--- src/rtl/lsm_pkg.sv ---
// lsm_pkg: state encoding, phase codes and default sizes shared by the LSM scheduler.
package lsm_pkg;
  localparam int LSM_DAY = 8;
  localparam int LSM_N = 256;
  typedef enum logic [3:0] {
    IDLE, INIT, ACC_ISSUE, ACC_STREAM, WAIT_ACC, INV_ISSUE, WAIT_INV, UPD_STREAM, AVG_STREAM, DONE
  } state_e;
  localparam logic [2:0] PH_IDLE = 3'd0;
  localparam logic [2:0] PH_INIT = 3'd1;
  localparam logic [2:0] PH_ACC = 3'd2;
  localparam logic [2:0] PH_UPD = 3'd3;
  localparam logic [2:0] PH_AVG = 3'd4;
  localparam logic [2:0] PH_WAIT = 3'd5;
  // DONE shares the catch-all issue/wait code
  function automatic logic [2:0] phase_of(input state_e s);
    return s == IDLE ? PH_IDLE : s == INIT ? PH_INIT : s == ACC_STREAM ? PH_ACC :
           s == UPD_STREAM ? PH_UPD : s == AVG_STREAM ? PH_AVG : PH_WAIT;
  endfunction
endpackage

--- src/rtl/lsm_stream_counter.sv ---
// lsm_stream_counter: power-of-2 path-index counter that advances on en && ready and wraps after N-1.
module lsm_stream_counter #(
  parameter int N = 256
) (
  input  logic                 clk,
  input  logic                 rst_n,
  input  logic                 en,
  input  logic                 ready,
  output logic [$clog2(N)-1:0] idx,
  output logic                 last,
  output logic                 wrap
);
  logic [$clog2(N)-1:0] idx_q, idx_d;
  always_comb begin
    idx_d = en && ready ? idx_q + 1'b1 : idx_q;
    last = idx_q == '1;
    wrap = en && ready && last;
    idx = idx_q;
  end
  always_ff @(posedge clk or negedge rst_n)
    if (!rst_n) idx_q <= '0;
    else idx_q <= idx_d;
endmodule

--- src/rtl/lsm_scheduler.sv ---
// lsm_scheduler: Longstaff-Schwartz backward-induction sequencer (days, index streams, accumulator/inverter handshakes).
// Optional wait-state watchdog enabled by defining LSM_SCHED_WATCHDOG_EN.
module lsm_scheduler
  import lsm_pkg::*;
#(
  parameter int DAY = LSM_DAY,
  parameter int N = LSM_N,
  parameter int WD_CYCLES = 4096
) (
  input  logic                   clk,
  input  logic                   rst_n,
  input  logic                   start,
  input  logic                   stream_ready,
  input  logic                   xtx_valid,
  input  logic                   xty_valid,
  input  logic                   inv_valid,
  output logic                   busy,
  output logic                   done,
  output logic                   err,
  output logic [2:0]             phase,
  output logic [$clog2(DAY)-1:0] day,
  output logic [$clog2(N)-1:0]   idx,
  output logic                   idx_valid,
  output logic                   idx_last,
  output logic                   acc_start,
  output logic                   inv_start
);
  localparam int DW = $clog2(DAY);
  if (DAY < 3 || N < 4 || (N & (N - 1)) != 0 || WD_CYCLES < 1) begin : g_bad_cfg
    $error("lsm_scheduler: unsupported DAY/N/WD_CYCLES");
  end
  state_e state_q, state_d;
  logic [DW-1:0] day_q, day_d;
  logic xtx_flag_q, xtx_flag_d, xty_flag_q, xty_flag_d;
  logic last, wrap, acc_ok, timeout;
  lsm_stream_counter #(.N(N)) u_cnt (
    .clk(clk), .rst_n(rst_n), .en(idx_valid), .ready(stream_ready), .idx(idx), .last(last), .wrap(wrap)
  );
  always_ff @(posedge clk or negedge rst_n)
    if (!rst_n) begin
      state_q <= IDLE;
      day_q <= '0;
      xtx_flag_q <= 1'b0;
      xty_flag_q <= 1'b0;
    end else begin
      state_q <= state_d;
      day_q <= day_d;
      xtx_flag_q <= xtx_flag_d;
      xty_flag_q <= xty_flag_d;
    end
  // Completion strobes may arrive early as pulses; flags hold them, but only after the issue cycle
  assign acc_ok = (xtx_flag_q | xtx_valid) & (xty_flag_q | xty_valid);
  always_comb begin
    state_d = state_q;
    day_d = day_q;
    xtx_flag_d = state_q != ACC_ISSUE && (xtx_flag_q || xtx_valid);
    xty_flag_d = state_q != ACC_ISSUE && (xty_flag_q || xty_valid);
    case (state_q)
      IDLE: if (start) begin
        state_d = INIT;
        day_d = DW'(DAY - 1);
      end
      INIT: if (wrap) begin
        state_d = ACC_ISSUE;
        day_d = DW'(DAY - 2);
      end
      ACC_ISSUE: state_d = ACC_STREAM;
      ACC_STREAM: state_d = wrap ? WAIT_ACC : ACC_STREAM;
      WAIT_ACC: state_d = acc_ok ? INV_ISSUE : timeout ? IDLE : WAIT_ACC;
      INV_ISSUE: state_d = WAIT_INV;
      WAIT_INV: state_d = inv_valid ? UPD_STREAM : timeout ? IDLE : WAIT_INV;
      UPD_STREAM: if (wrap) begin
        state_d = day_q == DW'(1) ? AVG_STREAM : ACC_ISSUE;
        day_d = day_q == DW'(1) ? day_q : day_q - 1'b1;
      end
      AVG_STREAM: state_d = wrap ? DONE : AVG_STREAM;
      DONE: state_d = IDLE;
      default: state_d = IDLE;
    endcase
  end
  always_comb begin
    busy = state_q != IDLE;
    done = state_q == DONE;
    phase = phase_of(state_q);
    day = day_q;
    idx_valid = state_q inside {INIT, ACC_STREAM, UPD_STREAM, AVG_STREAM};
    idx_last = idx_valid && last;
    acc_start = state_q == ACC_ISSUE;
    inv_start = state_q == INV_ISSUE;
  end
`ifdef LSM_SCHED_WATCHDOG_EN
  localparam int WW = $clog2(WD_CYCLES + 1);
  logic [WW-1:0] wd_q, wd_d;
  logic err_q, err_d;
  assign timeout = (state_q == WAIT_ACC || state_q == WAIT_INV) && wd_q == WW'(WD_CYCLES - 1);
  always_comb begin
    wd_d = (state_q == WAIT_ACC || state_q == WAIT_INV) && state_d == state_q ? wd_q + 1'b1 : '0;
    err_d = state_q == IDLE && start ? 1'b0 : err_q | timeout;
  end
  always_ff @(posedge clk or negedge rst_n)
    if (!rst_n) begin
      wd_q <= '0;
      err_q <= 1'b0;
    end else begin
      wd_q <= wd_d;
      err_q <= err_d;
    end
  assign err = err_q;
`else
  assign timeout = 1'b0;
  assign err = 1'b0;
`endif
endmodule

--- config.mk ---
export PLATFORM = asap7
export DESIGN_NAME = lsm_scheduler
export DESIGN_NICKNAME = d
export VERILOG_FILES = /design/src/rtl/lsm_pkg.sv /design/src/rtl/lsm_stream_counter.sv /design/src/rtl/lsm_scheduler.sv
export SDC_FILE = /design/constraint.sdc
export NUM_CORES = 1
export LEC_CHECK = 0
export BUFFER_PORTS_ARGS = -buffer_cell BUFx2_ASAP7_75t_R
export CORE_UTILIZATION = 55
export CORNER = BC
export CTS_BUF_LIST = BUFx16f_ASAP7_75t_R
export DETAILED_ROUTE_END_ITERATION = 10
export GPL_TIMING_DRIVEN = 0
export PLACE_DENSITY = 0.86
export SETUP_SLACK_MARGIN = 50.0
export SKIP_LAST_GASP = 1
export SYNTH_ARGS = -nofsm -noshare
export SYNTH_HDL_FRONTEND = slang
export SYNTH_SLANG_ARGS = --single-unit
export TNS_END_PERCENT = 100
--- constraint.sdc ---
# times in ps, capacitances in fF
create_clock -name clk -period 250 [get_ports clk]
set_input_delay 25 -clock clk [delete_from_list [all_inputs] [get_ports clk]]
set_output_delay 25 -clock clk [all_outputs]
set_load 0.5 [all_outputs]
# Word level (Yosys, flattened, before mapping)

Cells that the tools add are included.

$add $sub $neg: 2
Equal/unequal tests: 16
Muxes and demuxes: 19
Bitwise operators: 3
Reductions and logical operators: 13

Operators by type and width:

| kind                  | number |
|---|---|
| $pmux W4 S9           | 1 |
| $mux W3               | 9 |
| $eq A4 B3 Y1 const B  | 4 |
| $mux W4               | 4 |
| $pmux W3 S3           | 1 |
| $add A8 B1 Y8 const B | 1 |
| $eq A4 B2 Y1 const B  | 2 |
| $eq A4 B4 Y1 const B  | 2 |
| $eq A8 B8 Y1 const B  | 1 |
| $ne A2 B2 Y1 const B  | 4 |
| $reduce_bool A4 Y1    | 2 |
| $logic_and A1 B1 Y1   | 5 |
| $reduce_and A5 Y1     | 1 |
| $eq A4 B1 Y1 const B  | 1 |
| $logic_not A4 Y1      | 1 |
| $mux W1               | 4 |
| $ne A4 B2 Y1 const B  | 1 |
| $eq A3 B1 Y1 const B  | 1 |
| $reduce_and A3 Y1     | 1 |
| $reduce_bool A3 Y1    | 1 |
| $sub A3 B1 Y3 const B | 1 |
| $logic_or A1 B1 Y1    | 2 |
| $or A1 B1 Y1          | 2 |
| $and A1 B1 Y1         | 1 |

Bits in registers: 17

# Depth between registers and ports, before layout

Gate-level depths: netlist of run 1.

Depth after elaboration: 6
Depth in mapped cells: 6
Depth with buffers taken out: 5

# Cells and area by module

From an unflattened synthesis of run 1, not the netlist that was laid out.

Cells, all modules: 117
Area, all modules: 16.009 µm²

By module, submodules not included:

| module             | instances | cells an instance | area each (µm²) |
|---|---|---|---|
| lsm_scheduler      | 1         | 80                | 10.191 |
| lsm_stream_counter | 1         | 37                | 5.817 |

# Least setup slack after synthesis of run 1

No wires, ideal clock.

Path kind: register -> register
From: reg u_cnt.idx_q[1], in the netlist u_cnt.idx[1]
To: reg day_q[1], in the netlist day[1]
Arrival: 169.4 ps
Required time: 235.3 ps
Setup slack: 65.9 ps
Stages on the path, launching flop included: 7
Buffers on the path: 1
Cells stage by stage: DFFASRHQNx1 OR4x1 BUFx2 NOR3x1 OA21x2 OA211x2 OA22x2

Longest elaborated chain between the ends: 4

RTL lines:

| what                            | line                     | RTL |
|---|---|---|
| from (decl)                     | lsm_stream_counter.sv:13 | `logic [$clog2(N)-1:0] idx_q, idx_d;` |
| from (signal assigned)          | lsm_stream_counter.sv:22 | `else idx_q <= idx_d;` |
| $eq A8 B8 Y1 (*)                | lsm_stream_counter.sv:16 | `last = idx_q == '1;` |
| $logic_and A1 B1 Y1 (*)         | lsm_stream_counter.sv:17 | `wrap = en && ready && last;` |
| $ne A2 B2 Y1 (no line)          | -                        |  |
| $reduce_and A5 Y1 (no line) (*) | -                        |  |
| to (signal assigned)            | lsm_scheduler.sv:47      | `day_q <= day_d;` |
| to (decl)                       | lsm_scheduler.sv:33      | `logic [DW-1:0] day_q, day_d;` |

Every way passes the cells marked *; elsewhere a longest branch is shown, timed or not.
A chain may end at the register's enable or synchronous reset.

# Final worst setup path of run 1

From: reg state_q[0]
To: out idx_last

Longest elaborated chain between the ends: 3

RTL lines:

| what                                 | line                | RTL |
|---|---|---|
| from (decl)                          | lsm_scheduler.sv:32 | `state_e state_q, state_d;` |
| from (signal assigned)               | lsm_scheduler.sv:46 | `state_q <= state_d;` |
| $eq A4 B1 Y1 (tied with other cells) | lsm_scheduler.sv:86 | `idx_valid = state_q inside {INIT, ACC_STREAM, UPD_STREAM, AVG_STREAM};` |
| $reduce_bool A4 Y1 (*)               | lsm_scheduler.sv:86 |  |
| $logic_and A1 B1 Y1 (*)              | lsm_scheduler.sv:87 | `idx_last = idx_valid && last;` |
| to (decl)                            | lsm_scheduler.sv:24 | `output logic idx_last,` |

Marks and branches as above.

==> results of run 1 <==
## power by group through the flow
stage	registers, mW	logic [mW]	clock network, mW
floorplan	0.173	0.162	0
global placement	0.176	0.209	0
detailed placement	0.178	0.213	0
CTS	0.170	0.231	0.155
global route	0.172	0.248	0.159
finish	0.170	0.237	0.154
## area by class of cell
type,count,area share [%]
buffer,6,3.31
clock buffer,3,4.28
clock inverter,1,0.259
inverter,23,4.80
multi-input combinational,80,39.7
sequential,17,28.6
tap,40,5.18
tie,18,3.50
timing repair buffer,31,10.4
## cell usage after synthesis, types with 2 or more instances
master        n
BUFx2         3
XNOR2x2       2
XNOR2x1       5
OA21x2        7
BUFx6f        2
OR3x1         7
AND2x4        3
OA211x2       3
AO21x1        9
AO32x1        2
DFFASRHQNx1  17
AND2x2        8
OR3x2         3
INVx3         2
AND3x1        4
OR4x1         7
OAI21x1       3
NOR2x1        3
INVx1        21
NAND2x1       4
## registers in the layout, indices dropped and copies added (netlist names)
name	flops
day	3
xtx_flag_q	1
u_cnt.idx	8
state_q	4
xty_flag_q	1
## worst max path at each step
stage	from	endpoint	depth (start not counted)
after detailed placement	u_cnt.idx[0]	day[1]	6
after floorplan	u_cnt.idx[1]	day[1]	6
after CTS	state_q[1]	idx_last	6
final	state_q[0]	idx_last	7
after global placement	u_cnt.idx[0]	day[1]	6
after global routing	state_q[0]	idx_last	7
## timing repair
action	in CTS	in global routing
setup buffers	2	3
pin swaps	0	1
resized for setup	0	3
gates cloned	0	0
setup endpoints to repair	1	1
## through the flow
step,util (%),power (mW),hold slack (ps),area [sq um]
global route,74.9,0.578,3.55,22.5
detailed placement,69.9,0.391,32.1,21.0
global placement,69.9,0.385,32.0,21.0
finish,74.9,0.561,3.01,22.5
CTS,73.9,0.555,3.42,22.2
floorplan,-,0.336,8.10,17.9
## routing by layer
| metal | wire [um] | vias to the layer above | GRT usage (%) |
|---|---|---|---|
| M7 | 0 | - | 0 |
| M6 | 0 | 0 | 0 |
| M5 | 17 | 0 | 3.71 |
| M4 | 31 | 22 | 2.71 |
| M3 | 184 | 75 | 16.9 |
| M2 | 116 | 710 | 15.2 |
| M1 | - | 502 | - |
## cell families (layout without fill, tap and decap cells)
group,count (synthesis),count (layout),synth area share [%]
AND/OR/NAND/NOR,44,44,25.0
buffers and inverters,29,64,10.7
AO/OA/AOI/OAI,28,28,18.6
flip-flops,17,17,37.4
XOR/XNOR,8,8,7.87
other,2,18,0.508
==> impl_metrics.ini, run 1 <==
[worst_setup_path]
endpoint_kind = output port
crit_chain = BUFx6f, INVx4, AND2x4, AO21x1, AO21x1, AND2x2, BUFx2
r2r_end = day[1]
worstPathRequired_ps = 225
critPathBufInv = 3
crit_top_cell = AO21x1
worstPathArrival_ps = 171
critical_path.max_fanout = 8
critPathLaunchType = flop
cpMaxStageDelayCell = DFFASRHQNx1
r2r_cells = 5
reg2reg_from = u_cnt.idx[4]
rrSetupSlack_ps = 61
crit_type = flop to output port
cp_slowest_stage_delay_ps = 41
crit_family = flip-flops

[timing]
finalCritPeriodShare_pct = 78.5
min_period_ps = 196
clock_skew_ps = 1.53
drv_slew = 0
setup_tns_ps = 0
hold_viol = 0
worst_slack_ps = 53.8
max_freq_mhz = 5100
slew_headroom_pct = 75.8
grt_setup_unrepaired = false
worst_pin_slew_ps = 77.3
final-setup-viol-count = 0

[cts]
root_buffer = BUFx16f
cts_tree = built
clk_pin_slew_ps = 7
clk_path_buf_depth = 2
hold_buffers = 0
cts_buffers = 3
cts_num_sinks = 17
clk_latency_ps = 28
htree_levels = 1

[synthesis]
yosysWarnings = 1
ys_seq_elements = 17
synth_area_leaders = DFFASRHQNx1, INVx1, XNOR2x1
synth_area_sq_um = 17.2
postSynthAreaPerCell_sq_um = 0.135
yosys.area.top_type_share_pct = 37.4
synth_cell_types = 33
synth_ff_type = DFFASRHQNx1
synth_top_area_cell = DFFASRHQNx1
ys_seq_area_share_pct = 37.4
async_reset_ff_share_pct = 100
synthCells = 128

[global_route]
grt_max_degree = 18
grt_pass1_vias = 1287
overflow = 0
grt_usage_pct = 7.89
grt_first_pass_wirelength_um = 577

[power_and_ir_drop]
internal-power_uw = 381
switchingPower_uw = 180
power_leakage_nw = 14.7
p_seq_share_pct = 30.3
swShare_pct = 32.1
power.density_nw_per_um2 = 24900
ir_drop_v = 0.0116
pwr-share-clk_pct = 27.5
combPwrFrac_pct = 42.2

[route]
routed_wirelength_um = 350
drt-initial-drc-count = 30
drc = 0
via_per_inst = 5.98
wl_per_cell_um = 1.60
drt_pass1_iterations = 2
vias = 1309
ant_nets = 0

[finish]
final_nets = 187
multi_input_area_sq_um = 8.92
drive_gt1_share_pct = 43.0
diodes = 0
fillers = 159
layoutNonFillerInstCount = 219
area_growth_pct = 30.5
final_common_cell = BUFx2
seqCellArea_sq_um = 6.44
final_cell_mix = BUFx2, INVx1, DFFASRHQNx1, TIEHIx1, AO21x1

[placement]
dp_cells = 210
place_ws_ps = 53.8
dpl.hpwl_um = 255
gp_congestion = 0.516
port-buffer-count = 26

[floorplan]
dieHeight_um = 7.60
row_count = 20
core_sq_um = 30.0
ios = 28
die_w_um = 7.60
start_util_pct = 57.4
die-area_sq_um = 57.7

[job]
cap_violations = 0

[worst_hold_path]
hp-class = input pin to asynchronous set/reset pin

[run_status]
outcome = finished, final reports clean
Power figures use the tool's default switching activity.
==> run 2, diff against run 1 <==
CORE_UTILIZATION = 49   (was 55)
PLACE_DENSITY = 0.81   (was 0.86)
clock period = 170 ps   (was 250 ps; I/O delays follow)
==> run 2 against run 1 <==
Net effect: final cell count is 20% higher; routed wire length is 35% higher; flip-flop and latch count stayed put; clock-buffer cell count stayed put; largest power group unchanged; highest routed layer unchanged; the run now ends with negative setup slack unresolved.
==> impl_metrics.ini, run 2 (synthesis gave the netlist of run 1 again) <==
[worst_setup_path]
endpoint_kind = flop
critPathLaunchType = flop
crit_type = flop to flop
critPathBufInv = 1
worstPathArrival_ps = 213
cp_slowest_stage_delay_ps = 51
crit_chain = BUFx3, NAND2x2, OR4x1, OA21x2, OA211x2, OA22x2
worstPathRequired_ps = 194
crit_family = compound AO/OA/AOI/OAI gates
cpMaxStageDelayCell = DFFASRHQNx1
critical_path.max_fanout = 6

[route]
drt-initial-drc-count = 13
wl_per_cell_um = 1.80
wl_m4_um = 62
wl_m2_um = 141
routed_wirelength_um = 474
vias = 1597
drc = 0
ant_nets = 0
drt_pass1_iterations = 2
m3_length_um = 253
via_per_inst = 6.07

[cts]
htree_levels = 1
cts_tree = built
root_buffer = BUFx16f
cts_buffers = 3
clk_pin_slew_ps = 8
cts_num_sinks = 17
clk_path_buf_depth = 2
clk_latency_ps = 28

[floorplan]
dieHeight_um = 7.93
start_util_pct = 51.6
die_w_um = 7.93
row_count = 21
ios = 28
die-area_sq_um = 62.9
core_sq_um = 33.4

[power_and_ir_drop]
swShare_pct = 31.3
combPwrFrac_pct = 55.2
p_seq_share_pct = 23.1
internal-power_uw = 714
power_leakage_nw = 22.2
pwr-share-clk_pct = 21.7
switchingPower_uw = 325
ir_drop_v = 0.0210
total_power_mw = 1.04
power.density_nw_per_um2 = 37400

[worst_hold_path]
hp-class = input pin to flop

[timing]
clock_skew_ps = 1.25
final-setup-viol-count = 20
setup_tns_ps = -222
finalCritPeriodShare_pct = 111
max_freq_mhz = 5300
hold_viol = 0
grt_setup_unrepaired = true
slew_headroom_pct = 81.9
drv_slew = 0
worst_slack_ps = -18.7
worst_pin_slew_ps = 58.0
min_period_ps = 189

[finish]
multi_input_area_sq_um = 9.14
largest_reg_flops = 8
area_growth_pct = 61.2
fillers = 146
final_nets = 229
drive_gt1_share_pct = 58.8
final_common_cell = BUFx3
seqCellArea_sq_um = 6.44
diodes = 0
final_cell_mix = BUFx3, BUFx6f, DFFASRHQNx1, TIEHIx1, BUFx2

[global_route]
grt_pass1_vias = 1519
grt_usage_pct = 9.14
overflow = 0
grt_max_degree = 18
grt_first_pass_wirelength_um = 702

[job]
cap_violations = 0

[placement]
dpl.hpwl_um = 258
port-buffer-count = 26
gp_congestion = 0.486

[run_status]
violations = negative setup slack
outcome = complete, but fails checks
==> run 2: cell types whose count changed in the layout (fill, tap and decap cells not counted) <==
cell,delta
INVx3,+2
NAND2x1,-2
INVx1,-9
INVx2,+6
AND3x4,+1
BUFx6f,+15
NAND2x2,+2
INVx8,+1
BUFx2,-15
BUFx3,+42
AND3x2,-1
==> run 2: timing repair <==
item | in CTS | in global routing
endpoints found under the setup margin | 35 | 36
endpoints found under the hold margin | 17 | 0
setup buffers | 33 | 12
gates cloned | 0 | 1
hold buffers | 1 | 0
gates resized for setup | 34 | 13
pin swaps | 14 | 9
==> run 2: power by group through the flow <==
stage / combinational, mW / sequential [mW] / clock (mW)
floorplan: 0.243 / 0.255 / 0
global placement: 0.313 / 0.260 / 0
detailed placement: 0.316 / 0.263 / 0
CTS: 0.519 / 0.238 / 0.225
global route: 0.591 / 0.242 / 0.231
finish: 0.574 / 0.240 / 0.226
==> run 2: per-stage QoR <==
stage | util, % | instances | hold slack, ps | area, sq um | setup slack, ps
final | 83.3 | 263 | 5.82 | 27.8 | -18.7
after global routing | 83.3 | 263 | 5.50 | 27.8 | -21.7
after CTS | 78.9 | 250 | 5.97 | 26.3 | -15.4
after detailed placement | 63.8 | 212 | 24.6 | 21.3 | -24.1
after global placement | 63.8 | 212 | 23.9 | 21.3 | -20.2
after floorplan | - | 144 | 0.0965 | 18.2 | -9.72
==> run 2: worst reg2reg max path, delay by kind of cell, from the launching register on <==
| family | cells | stage delay (ps) |
|---|---|---|
| and+or+nand+nor | 2 | 40 |
| buffers and inverters | 1 | 20 |
| DFF | 1 | 51 |
| AOI/OAI and AO/OA | 3 | 74 |
==> run 2: worst paths after layout <==
check,to,slack (ps),depth (start not counted),startpoint
worst max-delay path,day[1],-19,6,state_q[2]
worst min-delay path,xty_flag_q,6,2,xty_valid
worst max register to register,day[1],-19,6,state_q[2]
worst min register to register,u_cnt.idx[3],47,2,u_cnt.idx[3]
max in group asynchronous,u_cnt.idx[4],150,2,rst_n
min in group asynchronous,xtx_flag_q,6,2,rst_n
==> run 2: layer usage <==
| layer | share of wire [%] | vias up | track usage (%) |
|---|---|---|---|
| M1 | - | 586 | - |
| M2 | 30 | 848 | 17.2 |
| M3 | 53 | 140 | 20.9 |
| M4 | 13 | 23 | 3.31 |
| M5 | 3.2 | 0 | 2.79 |
| M6 | 0 | 0 | 0 |
| M7 | 0 | - | 0 |
==> run 2: final cells by class <==
cell class                      count  area share (%)
Multi-Input combinational cell     80            32.9
Timing Repair Buffer               73            25.2
Sequential cell                    17            23.2
Inverter                           23            4.83
Tap cell                           42            4.41
Clock buffer                        3            3.46
Buffer                              6            2.99
Tie cell                           18            2.83
Clock inverter                      1           0.157
==> run 3, diff against run 2 <==
BUFFER_PORTS_ARGS = not set   (was -buffer_cell BUFx2_ASAP7_75t_R)
CORE_UTILIZATION = 60   (was 49)
DONT_BUFFER_PORTS = 1   (was not set)
PLACE_DENSITY = 0.83   (was 0.81)
clock period = 195 ps   (was 170 ps; I/O delays follow)
==> run 3 against run 2 <==
Net effect: combinational power decreased by 41%; largest power group unchanged; first-iteration DRC count rose by 7.7%; sequential power decreased by 12%; non-clock buffer count fell by 42; critical path type is now flop to output port; via count shrank 12%; core utilization rose by 2.9 points; clock power down 12%; the flow now finishes without violations.
==> impl_metrics.ini, run 3 (synthesis gave the netlist of run 1 again) <==
[run_status]
outcome = finished, final reports clean

[global_route]
overflow = 0
grt_first_pass_wirelength_um = 600
grt_max_degree = 18
grt_pass1_vias = 1269
grt_usage_pct = 9.21

[cts]
cts_tree = built
cts_num_sinks = 17
root_buffer = BUFx16f
clk_path_buf_depth = 2
cts_buffers = 3
clk_latency_ps = 28
clk_pin_slew_ps = 8
htree_levels = 1

[finish]
diodes = 0
final_nets = 187
final_util_pct = 86.2
stdcell_area_sq_um = 23.4
drive_gt1_share_pct = 44.7
fillers = 89
final_common_cell = BUFx3
layoutNonFillerInstCount = 217
area_growth_pct = 35.8
largest_reg_flops = 8
final_cell_mix = BUFx3, INVx1, DFFASRHQNx1, TIEHIx1, AO21x1

[worst_hold_path]
hp-class = input pin to flop
hold_start = xtx_valid

[worst_setup_path]
reg2reg_from = state_q[2]
worstPathRequired_ps = 176
worstPathArrival_ps = 163
endpoint_kind = output port
crit_type = flop to output port
critPathLaunchType = flop
critical_path.max_fanout = 7
crit_start = state_q[0]

[timing]
final-setup-viol-count = 0
setup_tns_ps = 0
min_period_ps = 182
grt_setup_unrepaired = true
max_freq_mhz = 5490
clock_skew_ps = 1.42
drv_slew = 0
finalCritPeriodShare_pct = 93.5
worst_pin_slew_ps = 55.4
hold_viol = 0
worst_slack_ps = 12.7
slew_headroom_pct = 82.7

[power_and_ir_drop]
power.density_nw_per_um2 = 32000
switchingPower_uw = 244
power_leakage_nw = 16.8
internal-power_uw = 504
swShare_pct = 32.6
ir_drop_v = 0.0178
p_seq_share_pct = 28.1
pwr-share-clk_pct = 26.6
combPwrFrac_pct = 45.3

[job]
cap_violations = 0

[route]
routed_wirelength_um = 415
drt-initial-drc-count = 14
via_per_inst = 6.49
wl_per_cell_um = 1.91
drc = 0
vias = 1409
drt_pass1_iterations = 2
ant_nets = 0

[floorplan]
dieHeight_um = 7.36
start_util_pct = 63.5
core_sq_um = 27.1
die_w_um = 7.36
die-area_sq_um = 54.2
ios = 28
row_count = 19

[placement]
dp_cells = 182
place_ws_ps = 2.99
dpl.hpwl_um = 239
gp_congestion = 0.504
dpl-instance-area_sq_um = 19.2
port-buffer-count = 0
run 3: per-layer routing:
| layer | routed length (um) | track usage [%] | up-vias |
|---|---|---|---|
| M4 | 52 | 3.54 | 24 |
| M5 | 16 | 2.88 | 0 |
| M1 | - | - | 503 |
| M2 | 119 | 17.5 | 756 |
| M7 | 0 | 0 | - |
| M3 | 227 | 20.8 | 126 |
| M6 | 0 | 0 | 0 |
run 3: per-stage QoR:
stage	hold slack [ps]	power [mW]
floorplan	2.60	0.434
global placement	2.94	0.451
detailed placement	2.94	0.456
CTS	6.72	0.722
global route	6.67	0.762
finish	6.86	0.748
run 3: final timing paths:
check                      slack [ps]      endpoint  cells past startpoint
setup / recovery                   13      idx_last                      6
hold / removal                      7    xtx_flag_q                      2
setup reg to reg                   13        day[1]                      6
hold reg to reg                    49  u_cnt.idx[3]                      2
max in group asynchronous         174        day[1]                      2
min in group asynchronous           9  u_cnt.idx[3]                      2
run 3: area by class of cell:
class	instances	area [sq um]	area share, %
Tie cell	18	0.787	3.36
Inverter	23	1.12	4.80
Sequential cell	17	6.44	27.5
Clock buffer	3	0.962	4.11
Clock inverter	1	0.0583	0.249
Multi-Input combinational cell	80	9.14	39.1
Tap cell	38	1.11	4.74
Buffer	6	0.831	3.55
Timing Repair Buffer	31	2.95	12.6
run 3: timing repair:
action                     in CTS  in global routing
cloned                          0                  0
pin swaps                      26                  9
setup endpoints to repair      23                 23
setup buffers                  18                  9
hold endpoints to repair       19                  0
hold buffers                    4                  0
gates resized for setup         6                  5
run 3: power by group through the flow:
| stage | Clock [mW] | Combinational, mW | Sequential [mW] |
|---|---|---|---|
| 2_1_floorplan | 0 | 0.212 | 0.222 |
| 3_3_place_gp | 0 | 0.225 | 0.225 |
| 3_5_place_dp | 0 | 0.229 | 0.228 |
| 4_1_cts | 0.198 | 0.315 | 0.208 |
| 5_1_grt | 0.201 | 0.349 | 0.211 |
| 6_report | 0.199 | 0.339 | 0.210 |
run 3: worst max-delay path, cell delays in order, from the launching register on:
cell	delay, ps
DFFASRHQNx1	41
BUFx6f	18
INVx4	7
AND2x4	16
AO21x1	17
AO21x1	18
AND2x2	16
